**src/rtl/mem_port_arbiter_if.sv**
```systemverilog
// Memory-side bus of the instruction/data port arbiter.
// Handshake: the master holds mem_req, mem_we, mem_addr and mem_wdata stable
// for the whole access; the slave completes it by raising mem_ack for one
// clock edge (mem_rdata valid with it for reads). mem_ack may already be high
// in the first request cycle, and is meaningless while mem_req is low.
interface mem_port_arbiter_if;
  logic        mem_req;
  logic        mem_we;
  logic [31:0] mem_addr;
  logic [31:0] mem_wdata;
  logic [31:0] mem_rdata;
  logic        mem_ack;

  modport master (
    output mem_req,
    output mem_we,
    output mem_addr,
    output mem_wdata,
    input  mem_rdata,
    input  mem_ack
  );

  modport slave (
    input  mem_req,
    input  mem_we,
    input  mem_addr,
    input  mem_wdata,
    output mem_rdata,
    output mem_ack
  );
endinterface

```
**src/rtl/mem_port_arbiter.sv**
```systemverilog
// Shares one single-ported memory between instruction fetch and the MEM-stage
// data access. Every pipeline step is one round: optional data access, then
// the fetch, then a single pipe_run cycle. An access that waits too long for
// mem_ack is abandoned and flagged through the sticky timeout output.
module mem_port_arbiter #(
  parameter int unsigned TIMEOUT_CYC = 16
) (
  input  logic        clk,
  input  logic        rst,
  input  logic [31:0] if_addr,
  input  logic        d_read,
  input  logic        d_write,
  input  logic [31:0] d_addr,
  input  logic [31:0] d_wdata,
  output logic [31:0] if_rdata,
  output logic [31:0] d_rdata,
  output logic        pipe_run,
  output logic        timeout,
  output logic [1:0]  dbg_state,
  mem_port_arbiter_if.master bus
);

  typedef enum logic [1:0] {
    S_DECIDE = 2'd0,
    S_DATA   = 2'd1,
    S_INSTR  = 2'd2,
    S_RUN    = 2'd3
  } state_t;

  localparam logic [7:0] LAST_WAIT = 8'(TIMEOUT_CYC - 1);

  state_t      state;
  state_t      state_nxt;

  // Request snapshot taken in S_DECIDE; live inputs are ignored afterwards.
  logic [31:0] if_addr_q;
  logic [31:0] d_addr_q;
  logic [31:0] d_wdata_q;
  logic        wr_q;
  logic        rd_q;
  logic [7:0]  wait_cnt;

  logic        acc_active;
  logic        last_wait;
  logic        acc_done;
  logic        acc_abandon;

  assign dbg_state = state;
  assign pipe_run  = (state == S_RUN);

  // Access completion: an ack, or the wait budget running out.
  always_comb begin
    acc_active  = (state == S_DATA) || (state == S_INSTR);
    last_wait   = (wait_cnt == LAST_WAIT);
    acc_done    = acc_active && (bus.mem_ack || last_wait);
    acc_abandon = acc_active && !bus.mem_ack && last_wait;
  end

  // Next-state decode for the round sequence.
  always_comb begin
    state_nxt = state;
    case (state)
      S_DECIDE: state_nxt = (d_read || d_write) ? S_DATA : S_INSTR;
      S_DATA:   if (acc_done) state_nxt = S_INSTR;
      S_INSTR:  if (acc_done) state_nxt = S_RUN;
      S_RUN:    state_nxt = S_DECIDE;
      default:  state_nxt = S_DECIDE;
    endcase
  end

  // Memory bus decoded from state and the snapshot only, so it never follows
  // the live pipeline inputs.
  always_comb begin
    bus.mem_req   = 1'b0;
    bus.mem_we    = 1'b0;
    bus.mem_addr  = '0;
    bus.mem_wdata = '0;
    case (state)
      S_DATA: begin
        bus.mem_req   = 1'b1;
        bus.mem_we    = wr_q;
        bus.mem_addr  = d_addr_q;
        bus.mem_wdata = d_wdata_q;
      end
      S_INSTR: begin
        bus.mem_req  = 1'b1;
        bus.mem_addr = if_addr_q;
      end
      default: ;
    endcase
  end

  // State register.
  always_ff @(posedge clk) begin
    if (rst) state <= S_DECIDE;
    else     state <= state_nxt;
  end

  // Snapshot, wait counter, returned data and the sticky timeout flag.
  always_ff @(posedge clk) begin
    if (rst) begin
      if_addr_q <= '0;
      d_addr_q  <= '0;
      d_wdata_q <= '0;
      wr_q      <= 1'b0;
      rd_q      <= 1'b0;
      wait_cnt  <= '0;
      if_rdata  <= '0;
      d_rdata   <= '0;
      timeout   <= 1'b0;
    end else begin
      case (state)
        S_DECIDE: begin
          if_addr_q <= if_addr;
          d_addr_q  <= d_addr;
          d_wdata_q <= d_wdata;
          // A simultaneous read and write collapses to the write alone.
          wr_q      <= d_write;
          rd_q      <= d_read && !d_write;
          wait_cnt  <= '0;
        end
        S_DATA: begin
          if (acc_done) begin
            wait_cnt <= '0;
            if (rd_q) d_rdata <= bus.mem_ack ? bus.mem_rdata : 32'h0;
          end else begin
            wait_cnt <= wait_cnt + 8'd1;
          end
        end
        S_INSTR: begin
          if (acc_done) begin
            wait_cnt <= '0;
            // An abandoned fetch yields an all-zero word (NOP).
            if_rdata <= bus.mem_ack ? bus.mem_rdata : 32'h0;
          end else begin
            wait_cnt <= wait_cnt + 8'd1;
          end
        end
        default: ;
      endcase
      if (acc_abandon) timeout <= 1'b1;
    end
  end

endmodule
```
**src/flat_wrapper.sv**
```systemverilog
// flat-port wrapper written by rule: the top's interface ports become plain ports
module mem_port_arbiter_flat 
#(
  parameter int unsigned TIMEOUT_CYC = 16
)
  (clk, rst, if_addr, d_read, d_write, d_addr, d_wdata, if_rdata, d_rdata, pipe_run, timeout, dbg_state, bus_mem_req, bus_mem_we, bus_mem_addr, bus_mem_wdata, bus_mem_rdata, bus_mem_ack);
  mem_port_arbiter_if bus_i ();
  input  logic clk;
  input  logic rst;
  input  logic [31:0] if_addr;
  input  logic d_read;
  input  logic d_write;
  input  logic [31:0] d_addr;
  input  logic [31:0] d_wdata;
  output logic [31:0] if_rdata;
  output logic [31:0] d_rdata;
  output logic pipe_run;
  output logic timeout;
  output logic [1:0] dbg_state;
  output wire logic [$bits(bus_i.mem_req)-1:0] bus_mem_req;
  output wire logic [$bits(bus_i.mem_we)-1:0] bus_mem_we;
  output wire logic [$bits(bus_i.mem_addr)-1:0] bus_mem_addr;
  output wire logic [$bits(bus_i.mem_wdata)-1:0] bus_mem_wdata;
  input wire logic [$bits(bus_i.mem_rdata)-1:0] bus_mem_rdata;
  input wire logic [$bits(bus_i.mem_ack)-1:0] bus_mem_ack;
  assign bus_mem_req = bus_i.mem_req;
  assign bus_mem_we = bus_i.mem_we;
  assign bus_mem_addr = bus_i.mem_addr;
  assign bus_mem_wdata = bus_i.mem_wdata;
  assign bus_i.mem_rdata = bus_mem_rdata;
  assign bus_i.mem_ack = bus_mem_ack;
  mem_port_arbiter #(.TIMEOUT_CYC(TIMEOUT_CYC)) u_core (.clk(clk), .rst(rst), .if_addr(if_addr), .d_read(d_read), .d_write(d_write), .d_addr(d_addr), .d_wdata(d_wdata), .if_rdata(if_rdata), .d_rdata(d_rdata), .pipe_run(pipe_run), .timeout(timeout), .dbg_state(dbg_state), .bus(bus_i));
endmodule
```
**config.mk**
```make
export PLATFORM = asap7
export DESIGN_NAME = mem_port_arbiter_flat
export DESIGN_NICKNAME = d
export VERILOG_FILES = /design/src/rtl/mem_port_arbiter_if.sv /design/src/rtl/mem_port_arbiter.sv /design/src/flat_wrapper.sv
export SDC_FILE = /design/constraint.sdc
export NUM_CORES = 1
export LEC_CHECK = 0
export CAP_MARGIN = 10
export CORE_MARGIN = 1
export CORE_UTILIZATION = 50
export CORNER = WC
export CTS_BUF_LIST = BUFx16f_ASAP7_75t_R
export DETAILED_ROUTE_END_ITERATION = 6
export DONT_BUFFER_PORTS = 1
export PLACE_DENSITY = 0.72
export SETUP_SLACK_MARGIN = 30.0
export SLEW_MARGIN = 20
export SYNTH_ARGS = -nofsm -noshare
export SYNTH_HDL_FRONTEND = slang
export SYNTH_SLANG_ARGS = --single-unit
```
**constraint.sdc**
```tcl
# times in ps, capacitances in fF
create_clock -name clk -period 414 [get_ports clk]
set_input_delay 0 -clock clk [delete_from_list [all_inputs] [get_ports clk]]
set_output_delay 0 -clock clk [all_outputs]
set_load 2 [all_outputs]
```
Yosys cells after proc, flatten, opt, wreduce, memory -nomap -nowiden
Index checks and enable logic that the tools add are counted.
{ "totals": {"word_cells": 43, "out_inout_bits": 134, "ff_bits": 173} }
{ "op_classes": {"n_reduce_logical": 15, "n_mux": 11, "eq_ne": 6, "n_addsub": 1} }
{ "op_table": {"columns": ["cell", "n"], "rows": [
  ["32-bit two-way mux", 2],
  ["32-bit case mux with 2 select lines", 1],
  ["8-bit case mux with 2 select lines", 1],
  ["8-bit by 1-bit adder with 8-bit output (second input constant)", 1],
  ["8-bit by 4-bit == test with 1-bit output (second input constant)", 1],
  ["8-bit two-way mux", 1],
  ["2-bit case mux with 4 select lines", 1],
  ["2-bit two-way mux", 3],
  ["2-bit == test (second input constant)", 2],
  ["1-bit logical AND", 4],
  ["2-bit by 1-bit != test with 1-bit output (second input constant)", 2],
  ["2-bit AND reduction", 2],
  ["1-bit logical OR", 3],
  ["3-bit AND reduction", 1],
  ["2-bit by 1-bit == test with 1-bit output (second input constant)", 1],
  ["1-bit zero test", 2],
  ["2-bit zero test", 1],
  ["1-bit two-way mux", 2],
  ["2-bit nonzero test", 1],
  ["2-bit OR reduction", 1]
]} }

Longest topological paths before layout
Gate-level depths: netlist of run 1.
{ "logic_depth": {"ltp_word": 5, "ltp_mapped": 7} }

Worst setup path before layout of run 1
Ideal clock, no wire load.
{ "synth_timing": {"kind": "reg-to-reg", "start": "reg u_core.wait_cnt[0]", "end": "reg u_core.if_rdata[10]", "synth_period_minus_slack_ps": 392.0, "n_path_buf": 3, "required_time_ps": 405.8, "t_arrival_ps": 383.7, "stages_incl_launch_ff": 8, "setup_time_ps": 8.2, "path_slack_ps": 22.0, "cell_sequence": "DFFHQNx1 BUFx6f OR4x1 OA31x2 OA21x2 BUFx6f AO32x1 BUFx3"} }
{ "synth_between": {"elab_chain_len": 4} }
{ "synth_lines": {"columns": ["item", "line_no", "rtl"], "rows": [
  ["from (decl)", "mem_port_arbiter.sv:41", "logic [7:0] wait_cnt;"],
  ["from (signal assigned)", "mem_port_arbiter.sv:127", "wait_cnt <= wait_cnt + 8'd1;"],
  ["from (signal assigned)", "mem_port_arbiter.sv:136", "wait_cnt <= wait_cnt + 8'd1;"],
  ["8-bit by 4-bit == test with 1-bit output", "mem_port_arbiter.sv:54", "last_wait = (wait_cnt == LAST_WAIT);"],
  ["1-bit logical OR", "mem_port_arbiter.sv:55", "acc_done = acc_active && (bus.mem_ack || last_wait);"],
  ["1-bit logical AND", "mem_port_arbiter.sv:55", null],
  ["2-bit AND reduction (no line)", null, null],
  ["to (signal assigned)", "mem_port_arbiter.sv:134", "if_rdata <= bus.mem_ack ? bus.mem_rdata : 32'h0;"],
  ["to (decl)", "mem_port_arbiter.sv:15", "output logic [31:0] if_rdata,"]
]} }
No other way between the ends.
A chain may end at the register's enable or synchronous reset.

Worst setup path after layout of run 1
{ "layout_timing": {"start": "reg u_core.wait_cnt[3]", "end": "reg u_core.state[0] (netlist: u_core.dbg_state[0])"} }
{ "layout_between": {"elab_chain_len": 5, "elab_cells_between_ends": 6, "cone_classes": "eq/ne: 3; reduce/logical: 3"} }
{ "layout_lines": {"columns": ["item", "line_no", "rtl"], "rows": [
  ["8-bit by 4-bit == test with 1-bit output *", "mem_port_arbiter.sv:54", null],
  ["1-bit logical OR *", "mem_port_arbiter.sv:55", null],
  ["1-bit logical AND *", "mem_port_arbiter.sv:55", null],
  ["2-bit by 1-bit != test with 1-bit output (no line)", null, null],
  ["2-bit AND reduction (no line) *", null, null],
  ["to (signal assigned)", "mem_port_arbiter.sv:96", "else state <= state_nxt;"],
  ["to (decl)", "mem_port_arbiter.sv:32", "state_t state;"]
]} }
Every way passes the cells marked *; elsewhere a longest branch is shown, timed or not.

==> impl_metrics.csv, run 1 <==
group,metric,value,unit
cts,cts_max_path_buffers,2,
timing,fmax,2.60,GHz
global_route,gr-max-usage-layer,"M2",
finish,layout_commonest_cell,"BUFx2",
timing,skew,7.08,ps
synth,netlist_area,115,um2
pwr,clkPwrFrac,38.7,%
global_route,grt_pass1_vias,6866,
drt,dr.pass1.iters,4,
floorplan,pin_count,267,
timing,fin_crit_sh,92.8,%
drt,route.detailed.drc,0,
synth,yosysWarnings,1,
synth,yosys_most_used_dff,"DFFHQNx1",
timing,finalHoldViolations,23,
finish,nets,1182,
run_status,violations,"hold timing",
finish,final_util,62.2,%
synth,synth_nets,984,
finish,final_cell_mix,"BUFx2, DFFHQNx1, NAND2x1",
drt,antenna_left,0,
global_route,grt_start_max_net_pins,67,
pwr,power_frac_comb,19.1,%
worst_setup_path,crit_buf_inv,2,
timing,report.final.slew_viol_count,0,
global_route,gr-total-overflow,0,
worst_setup_path,crit_chain,"OR4x1 > OA31x2 > AOI221x1 > BUFx2 > OA21x2 > BUFx2",
pwr,seq_power_share,42.3,%
finish,final-instance-count-excl-fill,1171,
pwr,vdd_drop_max,3790,uV
cts,cts_buffers,17,
run_status,status,"complete, but fails checks",
flow_run,maxCapViolations,0,
pwr,power_density,7890,mW/mm2
hold_path,hold_path_class,"in2reg",
floorplan,dieArea,294,um2
worst_setup_path,crit_required,476,ps
worst_setup_path,path_class,"reg2reg",
synth,postSynthAreaPerCell,0.135,um2
finish,drive_gt1_share,55.5,%
finish,diodes,0,
global_route,grt_use_m3,17.4,%
drt,wl_per_cell,2.42,um
placement,gp_congestion,0.571,
cts,cts.clk_slew.worst_paths,18,ps
cts,clock_sinks,173,
placement,port-buffer-count,0,
floorplan,core-area,225,um2
floorplan,die_h,17.1,um
cts,cts_tree,"done",
synth,async_reset_ff_share,0,%
global_route,grt_pass1_wl,3610,um
worst_setup_path,cpLargestDelayFamily,"compound AO/OA/AOI/OAI gates",
finish,final_area,140,um2
finish,areaGrowthSynthToFinish,21.8,%
worst_setup_path,endpoint_kind,"flip-flop",
worst_setup_path,crit_slowest_cell,"DFFHQNx1",
global_route,grt.total_usage,9.44,%
timing,slew_headroom,41.4,%
pwr,switchingPower,301,uW
drt,routed_wl,2830,um
timing,rsz0062_at_grt,"yes",
synth,synth-seq-cells,173,
placement,place_area,103,um2
worst_setup_path,cp_common_cell,"BUFx2",
floorplan,num_rows,55,
pwr,cellLeakagePower,1.75,uW
worst_setup_path,cp-start-kind,"flip-flop",
cts,h-tree-depth,4,
synth,ys_types,31,
floorplan,start_util,51.1,%
timing,worst_slew_pin_slew,188,ps
floorplan,die_w,17.1,um
worst_setup_path,crit_path_max_fanout,12,
global_route,grt_util_m2,18.9,%
synth,synth_seq_area_share,44.0,%
worst_setup_path,cpPeakStageDelay,88,ps
placement,dp_hpwl,1590,um
synth,syn-instance-count,851,
cts,clock-root-buffer,"BUFx16f",
cts,clk_latency,82,ps
global_route,use_m4,6.09,%
timing,min_period,384,ps
timing,whs,-30.6,ps
drt,via_count,8466,
placement,place_inst,763,
pwr,p_int,801,uW
drt,viasPerCell,7.23,
drt,drt-initial-drc-count,257,
pwr,switching_share,27.3,%
worst_setup_path,arrival,446,ps
timing,setup_viol,0,
-- worst reg2reg max path: stages, from the launching register on --
cell,delay (ps)
DFFHQNx1,88
OR4x1,82
OA31x2,70
AOI221x1,34
BUFx2,34
OA21x2,30
BUFx2,26
-- flip-flops by register name, summed over array words and instances, names as in the netlist, 2 cells and up --
name              count
u_core.if_addr_q     32
u_core.d_wdata_q     32
u_core.dbg_state      2
u_core.wait_cnt       8
u_core.d_addr_q      32
u_core.d_rdata       32
u_core.if_rdata      32
-- layer usage --
layer	wire length, um	vias up	share of wire, %
M4	440	163	16
M2	851	4327	30
M3	1390	806	49
M5	145	0	5.1
M7	0	-	0
M6	0	0	0
M1	-	3170	-
-- layout make-up --
type / instances / area [um2]
repair buffers: 399 / 31.6
flip-flops and latches: 173 / 50.4
clock buffers: 19 / 6.09
clock inverters: 12 / 1.24
fillers: 851 / 84.8
well taps: 110 / 3.21
inverters: 73 / 5.51
multi-input cells: 385 / 41.6
-- path summary, 6_finish.rpt --
path | from | slack (ps) | end | cells past startpoint
worst max register to register | u_core.wait_cnt[3]$_SDFFE_PP0P_ | 30 | u_core.dbg_state[0]$_SDFFE_PP0P_ | 6
worst max-delay path | u_core.wait_cnt[3]$_SDFFE_PP0P_ | 30 | u_core.dbg_state[0]$_SDFFE_PP0P_ | 6
worst min register to register | u_core.rd_q$_SDFFE_PP0P_ | 104 | u_core.rd_q$_SDFFE_PP0P_ | 2
worst min-delay path | d_wdata[13] | -31 | u_core.d_wdata_q[13]$_SDFFE_PP0P_ | 2
-- stage by stage --
step / power, uW / TNS (ps) / setup slack (ps) / hold WS, ps
6_report: 1100 / 0 / 29.9 / -30.6
5_1_grt: 1130 / 0 / 18.6 / -33.5
4_1_cts: 1060 / 0 / 7.45 / -92.2
3_5_place_dp: 614 / -0.289 / -0.289 / -5.18
3_3_place_gp: 612 / 0 / 12.9 / -5.74
2_1_floorplan: 634 / 0 / 23.4 / 31.3
-- power groups by stage --
stage	clock network [uW]	registers (uW)	logic (uW)
6_report	427	466	210
5_1_grt	441	467	219
4_1_cts	428	465	167
3_5_place_dp	0	476	139
3_3_place_gp	0	475	137
2_1_floorplan	0	473	161
-- timing repair --
action                                  in CTS  in global routing
gates cloned                                 1                  8
hold buffers                               160                196
endpoints found under the setup margin     126                193
hold endpoints to repair                   168                132
pin swaps                                   15                 10
setup buffers                                2                 10
-- cells by family (layout without fill, tap and decap cells) --
family,count (synthesis),in the layout,synth area share (%)
AOI/OAI and AO/OA,206,212,22.0
DFF,173,173,44.0
buffers and inverters,299,503,20.4
and+or+nand+nor,170,170,13.3
xor gates and xnor gates,3,3,0.419
-- synthesized netlist by cell type, types with 3 or more instances --
| library cell | count | area [um2] |
|---|---|---|
| INVx6 | 30 | 3.50 |
| NOR2x1 | 39 | 3.41 |
| BUFx2 | 152 | 11.1 |
| OA21x2 | 4 | 0.408 |
| BUFx6f | 7 | 1.02 |
| INVx1 | 40 | 1.75 |
| DFFHQNx1 | 173 | 50.4 |
| AND3x1 | 3 | 0.262 |
| BUFx3 | 67 | 5.86 |
| AND2x2 | 6 | 0.525 |
| OAI22x1 | 33 | 4.81 |
| OA211x2 | 98 | 11.4 |
| NAND2x1 | 106 | 9.27 |
| XOR2x2 | 3 | 0.481 |
| OR3x1 | 6 | 0.525 |
| AO32x1 | 64 | 7.46 |
Power figures use the tool's default switching activity.
==> run 2, diff against run 1 <==
--- a/config.mk
+++ b/config.mk
@@ -5,14 +5,14 @@
 export SDC_FILE = /design/constraint.sdc
 export NUM_CORES = 1
 export LEC_CHECK = 0
-export CAP_MARGIN = 10
+export CAP_MARGIN = 40
 export CORE_MARGIN = 1
-export CORE_UTILIZATION = 50
+export CORE_UTILIZATION = 45
 export CORNER = WC
 export CTS_BUF_LIST = BUFx16f_ASAP7_75t_R
 export DETAILED_ROUTE_END_ITERATION = 6
 export DONT_BUFFER_PORTS = 1
-export PLACE_DENSITY = 0.72
+export PLACE_DENSITY = 0.68
 export SETUP_SLACK_MARGIN = 30.0
 export SLEW_MARGIN = 20
 export SYNTH_ARGS = -nofsm -noshare
==> constraint.sdc (replaced) <==
# times in ps, capacitances in fF
create_clock -name clk -period 350 [get_ports clk]
set_input_delay 0 -clock clk [delete_from_list [all_inputs] [get_ports clk]]
set_output_delay 0 -clock clk [all_outputs]
set_load 2 [all_outputs]
==> run 2 against run 1 <==
Net effect:
- the run ends with hold timing, setup timing unresolved
- register-to-register slack got worse by 42 ps
- core utilization decreased by 1.7 points
- largest power group unchanged
- die area increased by 9.8%
- total power is 27% higher
- count of clock-buffer cells in the layout is 3 higher
- setup slack lost 42 ps
- fmax grew 6.0%
==> impl_metrics.csv, run 2 (synthesis results as in run 1) <==
group,metric,value,unit
run_status,status,"complete, but fails checks",
run_status,violations,"hold timing, setup timing",
timing,slew_headroom,46.2,%
worst_setup_path,arrival,433,ps
floorplan,start_util,46.0,%
drt,drt-initial-drc-count,247,
drt,m2Wirelength,907,um
drt,via_count,8489,
drt,route.detailed.drc,0,
drt,m4WireLength,383,um
finish,final_cell_mix,"BUFx2, DFFHQNx1, OA211x2",
floorplan,dieArea,323,um2
cts,cts.clk_slew.worst_paths,20,ps
cts,cts_buffers,17,
placement,place_ws,-17.7,ps
global_route,grt_start_max_net_pins,78,
floorplan,die_h,18.0,um
finish,fillCellCount,912,
finish,nets,1227,
finish,seqCellArea,50.4,um2
timing,report.final.slew_viol_count,0,
drt,routed_wl,2850,um
pwr,cellLeakagePower,1.97,uW
timing,min_period,362,ps
floorplan,core-area,249,um2
hold_path,hold_path_class,"in2reg",
global_route,grt_pass1_wl,3790,um
cts,clock-root-buffer,"BUFx16f",
cts,clock_sinks,173,
global_route,grt_pass1_vias,7184,
drt,antenna_left,0,
timing,whs,-29.1,ps
drt,viasPerCell,6.94,
finish,diodes,0,
timing,skew,8.45,ps
worst_setup_path,path_class,"reg2reg",
floorplan,die_w,18.0,um
finish,layout_commonest_cell,"BUFx2",
placement,dp_hpwl,1670,um
worst_setup_path,crit_required,421,ps
cts,cts_tree,"done",
timing,setup_slack,-12.3,ps
timing,fin_crit_sh,104,%
global_route,gr-total-overflow,0,
flow_run,maxCapViolations,0,
worst_setup_path,cp-start-kind,"flip-flop",
placement,gp_congestion,0.554,
placement,port-buffer-count,0,
cts,h-tree-depth,4,
finish,multi_input_area,44.0,um2
finish,areaGrowthSynthToFinish,31.6,%
worst_setup_path,endpoint_kind,"flip-flop",
cts,clk_latency,84,ps
timing,fmax,2.76,GHz
drt,dr.pass1.iters,4,
timing,setup_viol,105,
pwr,power_density,9270,mW/mm2
drt,dr_wl_m3,1400,um
floorplan,num_rows,58,
floorplan,pin_count,267,
finish,drive_gt1_share,61.2,%
timing,rsz0062_at_grt,"yes",
pwr,vdd_drop_max,5250,uV
cts,cts_max_path_buffers,2,
drt,wl_per_cell,2.33,um
worst_setup_path,crit_path_max_fanout,13,
timing,finalHoldViolations,10,
timing,worst_slew_pin_slew,172,ps
global_route,grt.total_usage,9.09,%
[run 2: changes by cell type in the layout (fill, tap and decap cells not counted), moves of 14 or more]
cell / delta
NOR2x1: -33
BUFx12f: +14
BUFx6f: +26
NOR2x2: +33
BUFx2: +16
[run 2: report_power, final]
part	internal [uW]	switching, uW
Sequential	518	38.2
Combinational	161	134
Clock	345	201
Total	1020	374
[run 2: cell type report]
type	instances	share of cell area [%]
inverters	73	3.63
well taps	116	2.24
repair buffers	449	26.1
clock buffers	22	4.67
flip-flops and latches	173	33.4
clock inverters	10	0.792
multi-input cells	380	29.2
[run 2: per-stage QoR]
step | power (uW) | util, % | TNS (ps) | cell area [um2] | instances
6_report | 1400 | 60.5 | -543 | 151 | 1223
5_1_grt | 1430 | 60.5 | -2139 | 151 | 1223
4_1_cts | 1350 | 53.7 | -159 | 134 | 1014
3_5_place_dp | 741 | 42.4 | -499 | 106 | 792
3_3_place_gp | 739 | 42.4 | -207 | 106 | 792
2_1_floorplan | 765 | - | -2454 | 117 | 851
[run 2: worst paths after layout]
kind / startpoint / to / slack (ps) / cells past startpoint
setup / recovery: u_core.dbg_state[1]$_SDFFE_PP0P_ / u_core.d_wdata_q[22]$_SDFFE_PP0P_ / -12 / 7
hold reg to reg: u_core.timeout$_SDFFE_PP0P_ / u_core.timeout$_SDFFE_PP0P_ / 81 / 1
hold / removal: d_wdata[16] / u_core.d_wdata_q[16]$_SDFFE_PP0P_ / -29 / 2
setup reg to reg: u_core.dbg_state[1]$_SDFFE_PP0P_ / u_core.d_wdata_q[22]$_SDFFE_PP0P_ / -12 / 7
[run 2: timing repair]
item | 4_1_cts | 5_1_grt
hold buffers | 170 | 205
hold endpoints to repair | 168 | 159
gates cloned | 9 | 1
setup buffers | 11 | 3
setup endpoints to repair | 222 | 239
pin swaps | 18 | 20
[run 2: critical path, stage by stage (launching register included)]
cell	delay [ps]
DFFHQNx1	94
BUFx6f	41
BUFx6f	28
NAND2x2	26
BUFx12f	41
BUFx6f	41
NAND2x1	16
OA211x2	55
[run 2: per-layer routing]
layer,GRT usage [%],vias up,part of all wire (%)
M1,-,3250,-
M4,5.13,161,13
M2,18.8,4374,32
M5,3.65,2,5.5
M3,17.3,702,49
M7,0,-,0
M6,0,0,0
==> run 3, diff against run 2 <==
--- a/config.mk
+++ b/config.mk
@@ -9,7 +9,7 @@
 export CORE_MARGIN = 1
 export CORE_UTILIZATION = 45
 export CORNER = WC
-export CTS_BUF_LIST = BUFx16f_ASAP7_75t_R
+export CTS_BUF_LIST = BUFx2_ASAP7_75t_R BUFx4_ASAP7_75t_R BUFx8_ASAP7_75t_R
 export DETAILED_ROUTE_END_ITERATION = 6
 export DONT_BUFFER_PORTS = 1
 export PLACE_DENSITY = 0.68
==> run 3 against run 2 <==
Net effect:
- the run still ends with hold timing, setup timing unresolved
- largest cell class unchanged
- clock skew shrank 0.92 ps
- register-to-register slack got worse by 37 ps
- largest power group unchanged
- via count is 4.9% higher
- critical endpoint is now u_core.d_wdata_q[24]$_SDFFE_PP0P_
- global-route usage up 0.49 points
- count of clock-buffer cells in the layout down 1
- hold slack worse by 39 ps
- core utilization is 0.33 points higher
==> impl_metrics.csv, run 3 (synthesis results as in run 1) <==
group,metric,value,unit
run_status,status,"complete, but fails checks",
run_status,violations,"hold timing, setup timing",
timing,fin_crit_sh,114,%
hold_path,hold_path_class,"in2reg",
drt,drt-initial-drc-count,203,
finish,multi_input_area,43.4,um2
floorplan,die_w,18.0,um
cts,clock_sinks,173,
finish,layout_commonest_cell,"BUFx2",
cts,clk_latency,116,ps
timing,report.final.slew_viol_count,0,
timing,worst_slew_pin_slew,174,ps
floorplan,core-area,249,um2
global_route,grt_start_max_net_pins,78,
pwr,cellLeakagePower,1.99,uW
worst_setup_path,arrival,506,ps
finish,final_cell_mix,"BUFx2, DFFHQNx1, NAND2x1",
timing,slew_headroom,45.6,%
drt,dr.pass1.iters,4,
finish,nets,1263,
global_route,gr-total-overflow,0,
placement,place_area,106,um2
finish,diodes,0,
timing,min_period,399,ps
drt,viasPerCell,7.07,
placement,place_ws,-17.7,ps
pwr,power_density,7940,mW/mm2
timing,rsz0062_at_grt,"yes",
cts,cts_tree,"done",
timing,fmax,2.51,GHz
flow_run,maxCapViolations,0,
worst_setup_path,crit_slowest_cell,"DFFHQNx1",
floorplan,pin_count,267,
global_route,grt.total_usage,9.57,%
worst_setup_path,crit_path_max_fanout,7,
timing,setup_slack,-49.0,ps
drt,wl_per_cell,2.43,um
floorplan,die_h,18.0,um
cts,clock-root-buffer,"BUFx4",
cts,h-tree-depth,4,
global_route,use_m4,5.47,%
cts,cts_max_path_buffers,2,
finish,drive_gt1_share,61.9,%
drt,route.detailed.drc,0,
cts,cts.clk_slew.worst_paths,31,ps
floorplan,num_rows,58,
global_route,grt_use_m3,18.8,%
placement,gp_congestion,0.554,
timing,finalHoldViolations,126,
global_route,grt_pass1_wl,3970,um
worst_setup_path,endpoint_kind,"flip-flop",
worst_setup_path,crit_required,457,ps
timing,setup-tns-final,-5441,ps
timing,setup_viol,212,
placement,dp_hpwl,1670,um
worst_setup_path,cp-start-kind,"flip-flop",
finish,seqCellArea,50.4,um2
timing,whs,-67.8,ps
floorplan,dieArea,323,um2
global_route,gr-max-usage-layer,"M2",
cts,cts_buffers,17,
pwr,power.total,1210,uW
finish,fillCellCount,926,
drt,via_count,8906,
worst_setup_path,crit_chain,"BUFx6f > BUFx3 > NAND2x2 > BUFx6f > BUFx12f > BUFx6f > NAND2x1 > OA211x2",
finish,areaGrowthSynthToFinish,32.3,%
worst_setup_path,cpPeakStageDelay,95,ps
global_route,grt_pass1_vias,7361,
drt,antenna_left,0,
finish,final_area,152,um2
pwr,vdd_drop_max,2780,uV
floorplan,start_util,46.0,%
worst_setup_path,cp_common_cell,"BUFx6f",
worst_setup_path,path_class,"reg2reg",
drt,routed_wl,3060,um
finish,final_util,60.8,%
timing,skew,7.54,ps
global_route,grt_util_m2,19.6,%
placement,port-buffer-count,0,
-- run 3: report_power, final --
part / switching, uW / internal [uW] / leakage (uW)
sequential: 37.1 / 514 / 0.471
clock: 176 / 153 / 0.0775
combinational: 141 / 182 / 1.44
-- run 3: through the flow --
| stage | instances | hold WS, ps |
|---|---|---|
| final | 1259 | -67.8 |
| after floorplan | 851 | 31.3 |
| after detailed placement | 792 | -6.44 |
| after global placement | 792 | -6.65 |
| after CTS | 1034 | -96.6 |
| after global routing | 1259 | -76.4 |
-- run 3: critical path: cells and delay by family, from the launching register on --
family,cells,cell delay [ps]
and+or+nand+nor,2,49
buffers and inverters,5,181
DFF,1,95
AOI/OAI and AO/OA,1,58
-- run 3: path summary, 6_finish.rpt --
kind | from | endpoint | slack, ps | cells past startpoint
max | u_core.dbg_state[1]$_SDFFE_PP0P_ | u_core.d_wdata_q[24]$_SDFFE_PP0P_ | -49 | 8
min | d_addr[12] | u_core.d_addr_q[12]$_SDFFE_PP0P_ | -68 | 2
max reg2reg | u_core.dbg_state[1]$_SDFFE_PP0P_ | u_core.d_wdata_q[24]$_SDFFE_PP0P_ | -49 | 8
min reg2reg | u_core.timeout$_SDFFE_PP0P_ | u_core.timeout$_SDFFE_PP0P_ | 82 | 1
-- run 3: final cells by class --
type	instances	share of cell area, %
Clock inverter	11	0.951
Sequential cell	173	33.2
Timing Repair Buffer	483	29.2
Clock buffer	21	2.17
Tap cell	116	2.23
Inverter	73	3.62
Multi-Input combinational cell	382	28.6
-- run 3: repair_timing --
| action | in CTS | in global routing |
|---|---|---|
| cloned | 22 | 11 |
| pin swaps | 23 | 51 |
| endpoints found under the setup margin | 225 | 241 |
| setup buffers | 15 | 3 |
| hold buffers | 173 | 211 |
| endpoints found under the hold margin | 170 | 167 |
-- run 3: metal layers --
| layer | wire length (um) | part of all wire, % |
|---|---|---|
| M6 | 0 | 0 |
| M3 | 1550 | 51 |
| M4 | 394 | 13 |
| M7 | 0 | 0 |
| M5 | 141 | 4.6 |
| M2 | 980 | 32 |
